--- src/rtl/nanorisc_mem_pkg.sv ---
// Shared types and constants for the NanoRisc data memory arbiter.
// Optional build macro used by this block: DATA_MEM_ARB_ROUND_ROBIN_EN.
package nanorisc_mem_pkg;

    localparam int unsigned ADDR_W_DEFAULT = 8;
    localparam int unsigned DATA_W_DEFAULT = 8;
    localparam int unsigned NUM_PORTS      = 2;

    // Requester id: 0 = core load/store path, 1 = debug/loader port
    typedef logic [0:0] portId_t;

    typedef enum logic [1:0] {
        IDLE,
        ACCESS,
        RESP
    } arbState_t;

endpackage

--- src/rtl/mem_arb_picker.sv ---
// Combinational winner selection between the two request ports.
// DATA_MEM_ARB_ROUND_ROBIN_EN defined: on a tie the port not granted most
// recently wins. Undefined: fixed priority, port 0 wins every tie.
module mem_arb_picker (
    input  logic p0Req,
    input  logic p1Req,
`ifdef DATA_MEM_ARB_ROUND_ROBIN_EN
    input  logic lastGnt,
`endif
    output logic anyReq,
    output logic winner
);

    // Pick the winning port; a lone requester always wins
    always_comb begin
        anyReq = p0Req | p1Req;
`ifdef DATA_MEM_ARB_ROUND_ROBIN_EN
        if (p0Req && p1Req) begin
            winner = ~lastGnt;
        end else begin
            winner = p0Req ? 1'b0 : 1'b1;
        end
`else
        winner = p0Req ? 1'b0 : 1'b1;
`endif
    end

endmodule

--- src/rtl/data_memory_arbiter.sv ---
// Two-port arbiter/sequencer for the NanoRisc 8-bit data memory.
// Serialises port 0 (load/store) and port 1 (debug/loader) requests onto the
// single memory interface. Build macro: DATA_MEM_ARB_ROUND_ROBIN_EN selects
// round-robin tie-breaking; otherwise port 0 has fixed priority.
module data_memory_arbiter
    import nanorisc_mem_pkg::*;
#(
    parameter int unsigned ADDR_W = ADDR_W_DEFAULT,
    parameter int unsigned DATA_W = DATA_W_DEFAULT
) (
    input  logic              clock,
    input  logic              reset_n,
    input  logic              p0Req,
    input  logic              p0We,
    input  logic [ADDR_W-1:0] p0Addr,
    input  logic [DATA_W-1:0] p0WData,
    input  logic              p1Req,
    input  logic              p1We,
    input  logic [ADDR_W-1:0] p1Addr,
    input  logic [DATA_W-1:0] p1WData,
    output logic              p0Gnt,
    output logic              p1Gnt,
    output logic              p0RValid,
    output logic              p1RValid,
    output logic [DATA_W-1:0] p0RData,
    output logic [DATA_W-1:0] p1RData,
    output logic [ADDR_W-1:0] memAddress,
    output logic [DATA_W-1:0] memWriteData,
    output logic              memRead,
    output logic              memWrite,
    input  logic [DATA_W-1:0] memDataOut
);

    arbState_t         state_q, state_d;
    logic              grant;
    logic              anyReq;
    logic              winner;

    logic              cmdWe_q;
    portId_t           cmdPort_q;
    logic [ADDR_W-1:0] cmdAddr_q;
    logic [DATA_W-1:0] cmdWData_q;

`ifdef DATA_MEM_ARB_ROUND_ROBIN_EN
    logic              lastGnt_q;
`endif

    mem_arb_picker uPicker (
        .p0Req   (p0Req),
        .p1Req   (p1Req),
`ifdef DATA_MEM_ARB_ROUND_ROBIN_EN
        .lastGnt (lastGnt_q),
`endif
        .anyReq  (anyReq),
        .winner  (winner)
    );

    // Memory address/data always come from the latched command
    assign memAddress   = cmdAddr_q;
    assign memWriteData = cmdWData_q;

    // State register
    always_ff @(posedge clock or negedge reset_n) begin
        if (!reset_n) begin
            state_q <= IDLE;
        end else begin
            state_q <= state_d;
        end
    end

    // Next state, grants, memory strobes and read return
    always_comb begin
        state_d  = state_q;
        grant    = 1'b0;
        p0Gnt    = 1'b0;
        p1Gnt    = 1'b0;
        memRead  = 1'b0;
        memWrite = 1'b0;
        p0RValid = 1'b0;
        p1RValid = 1'b0;
        p0RData  = '0;
        p1RData  = '0;
        case (state_q)
            IDLE: begin
                // reset_n gating keeps Gnt low while reset is held with Req high
                if (anyReq && reset_n) begin
                    grant   = 1'b1;
                    p0Gnt   = (winner == 1'b0);
                    p1Gnt   = (winner == 1'b1);
                    state_d = ACCESS;
                end
            end
            ACCESS: begin
                memWrite = cmdWe_q;
                memRead  = ~cmdWe_q;
                state_d  = cmdWe_q ? IDLE : RESP;
            end
            RESP: begin
                if (cmdPort_q == 1'b0) begin
                    p0RValid = 1'b1;
                    p0RData  = memDataOut;
                end else begin
                    p1RValid = 1'b1;
                    p1RData  = memDataOut;
                end
                state_d = IDLE;
            end
            default: state_d = IDLE;
        endcase
    end

    // Command register: capture the winner's request on grant
    always_ff @(posedge clock or negedge reset_n) begin
        if (!reset_n) begin
            cmdWe_q    <= 1'b0;
            cmdPort_q  <= 1'b0;
            cmdAddr_q  <= '0;
            cmdWData_q <= '0;
        end else if (grant) begin
            cmdPort_q  <= winner;
            cmdWe_q    <= winner ? p1We    : p0We;
            cmdAddr_q  <= winner ? p1Addr  : p0Addr;
            cmdWData_q <= winner ? p1WData : p0WData;
        end
    end

`ifdef DATA_MEM_ARB_ROUND_ROBIN_EN
    // Last-grant pointer; starts at port 1 so port 0 wins the first tie
    always_ff @(posedge clock or negedge reset_n) begin
        if (!reset_n) begin
            lastGnt_q <= 1'b1;
        end else if (grant) begin
            lastGnt_q <= winner;
        end
    end
`endif

endmodule
--- config.mk ---
export PLATFORM = ihp-sg13g2
export DESIGN_NAME = data_memory_arbiter
export DESIGN_NICKNAME = d
export VERILOG_FILES = /design/src/rtl/nanorisc_mem_pkg.sv /design/src/rtl/mem_arb_picker.sv /design/src/rtl/data_memory_arbiter.sv
export SDC_FILE = /design/constraint.sdc
export NUM_CORES = 1
export LEC_CHECK = 0
export BUFFER_PORTS_ARGS = -buffer_cell sg13g2_buf_4
export CORE_UTILIZATION = 39
export CTS_CLUSTER_SIZE = 8
export DETAILED_ROUTE_END_ITERATION = 8
export GPL_TIMING_DRIVEN = 0
export HOLD_SLACK_MARGIN = 0.05
export PLACE_DENSITY_LB_ADDON = 0.1
export SYNTH_ARGS = -nofsm -noshare
export SYNTH_HDL_FRONTEND = slang
export SYNTH_SLANG_ARGS = --single-unit
--- constraint.sdc ---
create_clock -name clock -period 1.1 [get_ports clock]
set_input_delay 0.055 -clock clock [delete_from_list [all_inputs] [get_ports clock]]
set_output_delay 0.055 -clock clock [all_outputs]
set_load 0.1 [all_outputs]
==> flow_summary.json, run 1 <==
{
  "crit_top_cell": "buf_8",
  "routed_via_density": 5.128,
  "synth_area_sq_mm": 0.001974,
  "yosysMostFrequentCell": "mux2_1",
  "path_max_fanout": 6,
  "grt_pass1_vias": 1081,
  "syn-mean-instance-area_sq_um": 21.93,
  "stdcell_count": 196,
  "fin_util_pct": 77.10,
  "skew_ns": 0.001957,
  "switchingPower_uw": 1174,
  "synth_area_leader_cell": "dfrbpq_1",
  "grt_pass1_wl_um": 8460,
  "coreArea_sq_mm": 0.004801,
  "metal2_length_um": 3269,
  "cp.arrival_ns": 0.98,
  "drtIter0Drc": 26,
  "drive_above_1_share_pct": 63.27,
  "postRouteAntennaNets": 0,
  "synth_area_leaders": "dfrbpq_1, mux2_1, and2_1",
  "r2r-start": "state_q[1]",
  "crit_chain": "nor4_2 -> buf_8 -> buf_16 -> and2_1 -> buf_8",
  "clkSlewWorstSetupHoldPaths_ns": 0.04,
  "clk_latency_ns": 0.18,
  "syn_nets": 136,
  "grt_usage_pct": 7.289,
  "cts_root_buf": "buf_4",
  "initial_utilization_pct": 41.12,
  "vias": 1005,
  "synth_top_area_share_pct": 49.63,
  "ir_drop_mv": 10.53,
  "slowest_stage": "dfrbpq_2",
  "clkPwrFrac_pct": 10.0,
  "p_comb_share_pct": 47.8,
  "first_pass_iters": 4,
  "path_class": "reg2out",
  "timing.hold.ws_ns": 0.1613,
  "setup_tns_ns": 0,
  "syn_to_final_growth_pct": 87.50,
  "grt.overflow.total": 0,
  "cp_num_buf_inv": 3,
  "hold_depth": 3,
  "synth_ff_type": "dfrbpq_1",
  "gp_congestion": 0.5519,
  "period_share_pct": 94.23,
  "p_seq_share_pct": 42.2,
  "yosysWarnings": 1,
  "fin_nets": 244,
  "r2r_cells": 5,
  "die_h_um": 106.1,
  "worst_slew_pin_slew_ns": 0.1726,
  "htree_num_levels": 2,
  "wirelength_um": 5794,
  "cts_max_path_buffers": 2,
  "yosysUniqueCellTypes": 14,
  "cts_tree": "built",
  "die_area_sq_mm": 0.01127,
  "rsz0062_at_grt": "false",
  "slew_headroom_pct": 93.12,
  "drv_cap": 0,
  "holdCritStartpoint": "p0Addr[3]",
  "setup_violations": 0,
  "place_ws_ns": -0.5541,
  "slowest_delay_ns": 0.20,
  "slew_violations": 0,
  "syn-instance-count": 90,
  "period_minus_slack_ns": 1.037,
  "synth_top_cells_by_count": "mux2_1, dfrbpq_1, and2_1",
  "die_w_um": 106.1,
  "wl_metal3_um": 2310,
  "start_kind": "flop",
  "drcViolationCount": 0,
  "wl_per_cell_um": 29.56,
  "swShare_pct": 37.38,
  "cp_top_family": "buffers and inverters",
  "cp.required_ns": 1.04,
  "end_kind": "output port",
  "nFillCells": 188,
  "rows": 18,
  "grt_start_max_net_pins": 9,
  "metal4_length_um": 215,
  "status": "finished, final reports clean",
  "fanout_violations": 0,
  "hpwl_um": 4574,
  "fin_ws_ns": 0.06347,
  "crit-reg2reg-capture": "cmdWe_q",
  "taps": 0,
  "ioPinCount": 84,
  "reg2reg_slack_ns": 0.07,
  "power_density_mw_per_mm2": 848.7,
  "cts.sinks": 20,
  "worstHoldEndpoint": "memAddress[3]",
  "hp-class": "in2reg",
  "ys_seq_area_share_pct": 49.63,
  "ys_ff_latch": 20,
  "hold_viol": 0,
  "io_buffers": 83,
  "p_leak_uw": 0.1180,
  "antenna_found_initial": 0,
  "path_depth": 5,
  "cts_buffers": 5,
  "max_freq_mhz": 964.8,
  "dp_cells": 182,
  "antenna_cells": 0,
  "p_int_uw": 1967
}
## what timing repair did
| item | in CTS | in global routing |
|---|---|---|
| gates resized for setup | 31 | 9 |
| pin swaps | 1 | 2 |
| setup endpoints to repair | 36 | 25 |
| endpoints found under the hold margin | 2 | 0 |
| hold buffers | 1 | 0 |
| setup buffers | 2 | 7 |
## worst max-delay path by stage
stage,slack [ns],end,startpoint
CTS,0.008,p1RData[6],state_q[1]
global placement,0.08,p1Gnt,reset_n
detailed placement,-0.55,memWriteData[1],reset_n
finish,0.06,p1Gnt,state_q[1]
global route,0.003,p1Gnt,state_q[1]
floorplan,-0.14,memRead,state_q[0]
## through the flow
step           area, sq um  total power (uW)
6_report              3701              3141
3_3_place_gp          3210              2724
2_1_floorplan         2005              2311
5_1_grt               3701              3249
3_5_place_dp          3275              2754
4_1_cts               3578              3124
## logic make-up after synthesis
logic type / share of synthesized area (%)
flops: 49.63
buf+inv: 5.423
simple gates: 12.68
mux: 32.26
## state kept, by name, summed over array words and instances (netlist names)
signal,cells
state_q,2
memWriteData,8
memAddress,8
cmdPort_q,1
cmdWe_q,1
## tightest hold or removal path: cells and delay by family
family / cells / cell delay [ns]
buf+inv: 1 / 0.07
mux: 2 / 0.16
## cell type report
type	count	area [sq um]	area share, %
buffer	4	76.20	2.059
clock buffer	5	72.58	1.961
inverter	4	23.59	0.6373
multi-input combinational	61	919.9	24.85
sequential	20	983.4	26.57
timing repair buffer	102	1626	43.92
## layer usage
metal | up-vias | part of all wire [%] | global-route usage, %
Metal4 | 0 | 3.7 | 0
Metal3 | 21 | 40 | 10.25
Metal2 | 447 | 56 | 20.17
Metal1 | 537 | - | -
Metal5 | - | 0 | 0
## power by group through the flow
stage	logic [uW]	clock network (uW)	registers, uW
after floorplan	401	0	1910
after global placement	1400	0	1330
after detailed placement	1420	0	1330
after CTS	1480	322	1330
after global routing	1550	353	1340
final	1500	314	1320
## cell usage in the layout (no fill, tap or decap), types with 2 or more instances in the layout
cell / synthesis / routed
dfrbpq_2: 0 / 2
buf_4: 2 / 76
and2_2: 0 / 16
inv_1: 3 / 3
nor2b_2: 1 / 2
buf_8: 2 / 20
buf_2: 0 / 3
buf_1: 1 / 9
buf_16: 0 / 2
dfrbpq_1: 20 / 18
mux2_1: 34 / 34
nor3_1: 3 / 3
and2_1: 19 / 3
(Power assumes the default switching activity.)
==> run 2, diff against run 1 <==
Settings changed: CORE_MARGIN set to 20.
==> flow_summary.json, run 2 (synthesis results as in run 1) <==
{
  "worst_slew_pin_slew_ns": 0.2227,
  "startpoint": "state_q[0]",
  "ir_drop_mv": 15.43,
  "r2r-start": "state_q[0]",
  "clk_latency_ns": 0.19,
  "cts_root_buf": "buf_4",
  "hold_viol": 0,
  "status": "finished, final reports clean",
  "dp_cells": 182,
  "die_h_um": 111.1,
  "power_density_mw_per_mm2": 851.0,
  "period_share_pct": 97.50,
  "cp.arrival_ns": 1.14,
  "p_leak_uw": 0.1178,
  "stdcell_count": 195,
  "die_area_sq_mm": 0.01235,
  "first_pass_iters": 4,
  "rsz0062_at_grt": "true",
  "drcViolationCount": 0,
  "crit-reg2reg-capture": "memWriteData[5]",
  "setup_tns_ns": 0,
  "antenna_found_initial": 0,
  "clkSlewWorstSetupHoldPaths_ns": 0.04,
  "start_kind": "flop",
  "htree_num_levels": 2,
  "drtIter0Drc": 22,
  "slowest_stage": "nor4_2",
  "skew_ns": 0.002637,
  "ioPinCount": 84,
  "coreArea_sq_mm": 0.004801,
  "grt_pass1_vias": 1120,
  "rows": 18,
  "vias": 1018,
  "critPathCapture": "memWriteData[5]",
  "dpl_cell_area_sq_mm": 0.003275,
  "grt_start_max_net_pins": 9,
  "die_w_um": 111.1,
  "final_common_cell": "buf_4",
  "path_depth": 5,
  "cp_top_family": "buffers and inverters",
  "reg2reg_slack_ns": 0.03,
  "r2r_cells": 5,
  "io_buffers": 83,
  "cts.sinks": 20,
  "wl_metal3_um": 2262,
  "cp.required_ns": 1.17,
  "grt_usage_pct": 6.739,
  "wl_per_cell_um": 30.19,
  "hpwl_um": 4698,
  "syn_to_final_growth_pct": 87.04,
  "slew_violations": 0,
  "drive_above_1_share_pct": 63.08,
  "hold_depth": 3,
  "path_class": "reg2reg",
  "hp-class": "in2reg",
  "taps": 0,
  "slew_headroom_pct": 91.12,
  "fin_util_pct": 76.91,
  "place_ws_ns": -0.5332,
  "postRouteAntennaNets": 0,
  "wirelength_um": 5888,
  "cp_num_buf_inv": 3,
  "cts_max_path_buffers": 2,
  "gp_congestion": 0.5619,
  "end_kind": "flop",
  "max_freq_mhz": 932.4,
  "fin_nets": 243,
  "metal4_length_um": 159,
  "grt.overflow.total": 0,
  "crit_chain": "nor4_2 -> buf_8 -> buf_16 -> buf_1 -> mux2_1",
  "cts_buffers": 5,
  "routed_via_density": 5.221,
  "grt_pass1_wl_um": 8654,
  "slowest_delay_ns": 0.21,
  "metal2_length_um": 3466,
  "fanout_violations": 0,
  "drv_cap": 0,
  "final_cell_mix": "buf_4, mux2_1, buf_8",
  "design_area_sq_mm": 0.003692,
  "period_minus_slack_ns": 1.073,
  "path_max_fanout": 5,
  "cts_tree": "built",
  "initial_utilization_pct": 41.12,
  "holdCritStartpoint": "p0WData[3]",
  "antenna_cells": 0,
  "setup_violations": 0,
  "fin_ws_ns": 0.02747
}
run 2: changes by cell type in the layout (fill, tap and decap cells not counted):
| cell | change |
|---|---|
| buf_2 | -1 |
run 2: layout make-up:
| class | instances | area [sq um] |
|---|---|---|
| plain buffers | 5 | 85.28 |
| clock buffers | 5 | 72.58 |
| fillers | 193 | 1109 |
| inverters | 4 | 23.59 |
| multi-input cells | 61 | 919.9 |
| flip-flops and latches | 20 | 983.4 |
| repair buffers | 100 | 1608 |
run 2: worst min-delay path: cells and delay by family:
| kind | cells | cell delay, ns |
|---|---|---|
| buffers and inverters | 1 | 0.06 |
| multiplexers | 2 | 0.16 |
run 2: power by group:
| part | internal, uW | switching, uW |
|---|---|---|
| combinational | 554 | 946 |
| sequential | 1240 | 78.5 |
| clock | 167 | 153 |
run 2: metal layers:
metal / part of all wire (%) / global-route usage (%) / vias up
Metal5: 0 / 0 / -
Metal1: - / - / 539
Metal3: 38 / 9.521 / 31
Metal4: 2.7 / 0 / 0
Metal2: 59 / 18.67 / 448
run 2: repair_timing:
item	CTS	global route
resized for setup	30	8
setup buffers	2	5
endpoints found under the hold margin	2	0
pin swaps	2	2
hold buffers	1	0
endpoints found under the setup margin	35	24
run 2: how the worst min path moves through the flow:
stage                      endpoint
floorplan                 cmdPort_q
finish              memWriteData[3]
detailed placement  memWriteData[5]
global placement         state_q[1]
CTS                 memWriteData[7]
global route        memWriteData[3]
run 2: stage by stage:
step / hold slack, ns / total power, uW
2_1_floorplan: 0.1520 / 2311
3_3_place_gp: 0.2719 / 2729
3_5_place_dp: 0.2372 / 2756
4_1_cts: 0.1505 / 3128
5_1_grt: 0.1495 / 3253
6_report: 0.1557 / 3142
==> run 3, diff against run 2 <==
Clock period 1.1 ns to 1 ns, I/O delays scaled along.
==> flow_summary.json, run 3 (synthesis results as in run 1) <==
{
  "worstHoldEndpoint": "memWriteData[3]",
  "die_w_um": 111.1,
  "fanout_violations": 0,
  "drcViolationCount": 0,
  "design_area_sq_mm": 0.003827,
  "crit-reg2reg-capture": "memAddress[2]",
  "slew_headroom_pct": 90.24,
  "nFillCells": 170,
  "holdCritStartpoint": "p0WData[3]",
  "hpwl_um": 4770,
  "timing.hold.ws_ns": 0.1517,
  "power_density_mw_per_mm2": 914.9,
  "slowest_delay_ns": 0.20,
  "max_freq_mhz": 969.5,
  "die_area_sq_mm": 0.01235,
  "fin_ws_ns": -0.03150,
  "start_kind": "flop",
  "final_common_cell": "buf_4",
  "routed_via_density": 5.286,
  "cts_tree": "built",
  "fin_nets": 240,
  "skew_ns": 0.003060,
  "grt_pass1_vias": 1116,
  "grt.overflow.total": 0,
  "ir_drop_mv": 6.530,
  "ioPinCount": 84,
  "path_max_fanout": 8,
  "wl_metal3_um": 2597,
  "clkSlewWorstSetupHoldPaths_ns": 0.04,
  "cts_max_path_buffers": 2,
  "hp-class": "in2reg",
  "slew_violations": 0,
  "clk_latency_ns": 0.19,
  "cts.sinks": 20,
  "drtIter0Drc": 25,
  "grtUsagemetal2_pct": 17.89,
  "dp_cells": 182,
  "end_kind": "output port",
  "multiInputGateArea_sq_um": 921.7,
  "drv_cap": 0,
  "taps": 0,
  "failed_checks": "setup timing",
  "reg2reg_slack_ns": 0.05,
  "cp.arrival_ns": 0.98,
  "total_power_uw": 3501,
  "period_share_pct": 103.2,
  "r2r_cells": 4,
  "drive_above_1_share_pct": 64.06,
  "cts_buffers": 5,
  "hold_depth": 3,
  "crit_chain": "buf_8 -> nor2b_2 -> nor2b_2 -> buf_8 -> and2_2 -> buf_16",
  "period_minus_slack_ns": 1.032,
  "stdcell_count": 192,
  "first_pass_iters": 4,
  "htree_num_levels": 2,
  "use_metal4_pct": 0,
  "antenna_found_initial": 0,
  "rsz0062_at_grt": "true",
  "slowest_stage": "dfrbpq_2",
  "cp_top_family": "simple AND/OR/NAND/NOR gates",
  "status": "complete, but fails checks",
  "hold_viol": 0,
  "setup_violations": 7,
  "die_h_um": 111.1,
  "postRouteAntennaNets": 0,
  "wl_per_cell_um": 34.48,
  "final_cell_mix": "buf_4, mux2_1, dfrbpq_1",
  "busiest_layer": "Metal2",
  "grt_usage_pct": 6.756,
  "cp_num_buf_inv": 3,
  "io_buffers": 83,
  "metal4_length_um": 19,
  "initial_utilization_pct": 41.12,
  "vias": 1015,
  "syn_to_final_growth_pct": 93.84,
  "p_leak_uw": 0.1185,
  "coreArea_sq_mm": 0.004801,
  "wirelength_um": 6620,
  "metal2_length_um": 4003,
  "cp.required_ns": 0.95,
  "r2r-start": "state_q[0]",
  "grt_pass1_wl_um": 8762,
  "gp_congestion": 0.5853,
  "path_class": "reg2out",
  "worst_slew_pin_slew_ns": 0.2447,
  "seqCellArea_sq_um": 983.4,
  "grt_start_max_net_pins": 9,
  "cts_root_buf": "buf_4",
  "antenna_cells": 0,
  "dpl_cell_area_sq_mm": 0.003280,
  "grtUsagemetal3_pct": 10.16,
  "rows": 18
}
==> run 3: layer usage <==
layer | vias up | part of all wire, %
Metal2 | 474 | 60
Metal5 | - | 0
Metal3 | 4 | 39
Metal4 | 0 | 0.29
Metal1 | 537 | -
==> run 3: what timing repair did <==
item,CTS,global route
hold buffers,1,0
gates resized for setup,38,13
setup endpoints to repair,38,31
endpoints found under the hold margin,2,0
pin swaps,3,8
setup buffers,5,3
==> run 3: worst max path at each step <==
stage	from	endpoint	slack (ns)	depth (start not counted)
floorplan	state_q[0]	memRead	-0.24	2
global placement	reset_n	p1Gnt	-0.01	6
detailed placement	reset_n	memWriteData[1]	-0.62	8
CTS	state_q[1]	p0Gnt	-0.06	5
global route	state_q[0]	p0RData[6]	-0.08	6
finish	state_q[0]	p0RData[6]	-0.03	6
==> run 3: metrics by stage <==
step	util [%]	setup TNS, ns	setup slack, ns
after global routing	79.71	-0.7714	-0.08406
after floorplan	-	-2.012	-0.2352
after CTS	76.38	-0.2505	-0.05617
final	79.71	-0.1031	-0.03150
after global placement	66.97	-0.01869	-0.01099
after detailed placement	68.33	-11.28	-0.6170
==> run 3: layout make-up <==
cell class              instances  area share [%]
plain buffers                   3           1.375
repair buffers                 99           46.33
clock buffers                   5           1.897
flip-flops and latches         20           25.70
inverters                       4          0.6164
multi-input cells              61           24.09
==> run 3: worst reg2reg max path: stages (launching register included) <==
cell,delay [ns]
dfrbpq_2,0.20
nor4_2,0.19
buf_2,0.17
buf_1,0.10
mux2_2,0.17
==> run 3: power breakdown <==
part | switching (uW) | internal, uW
registers | 92.8 | 1370
clock network | 172 | 184
logic | 1060 | 626
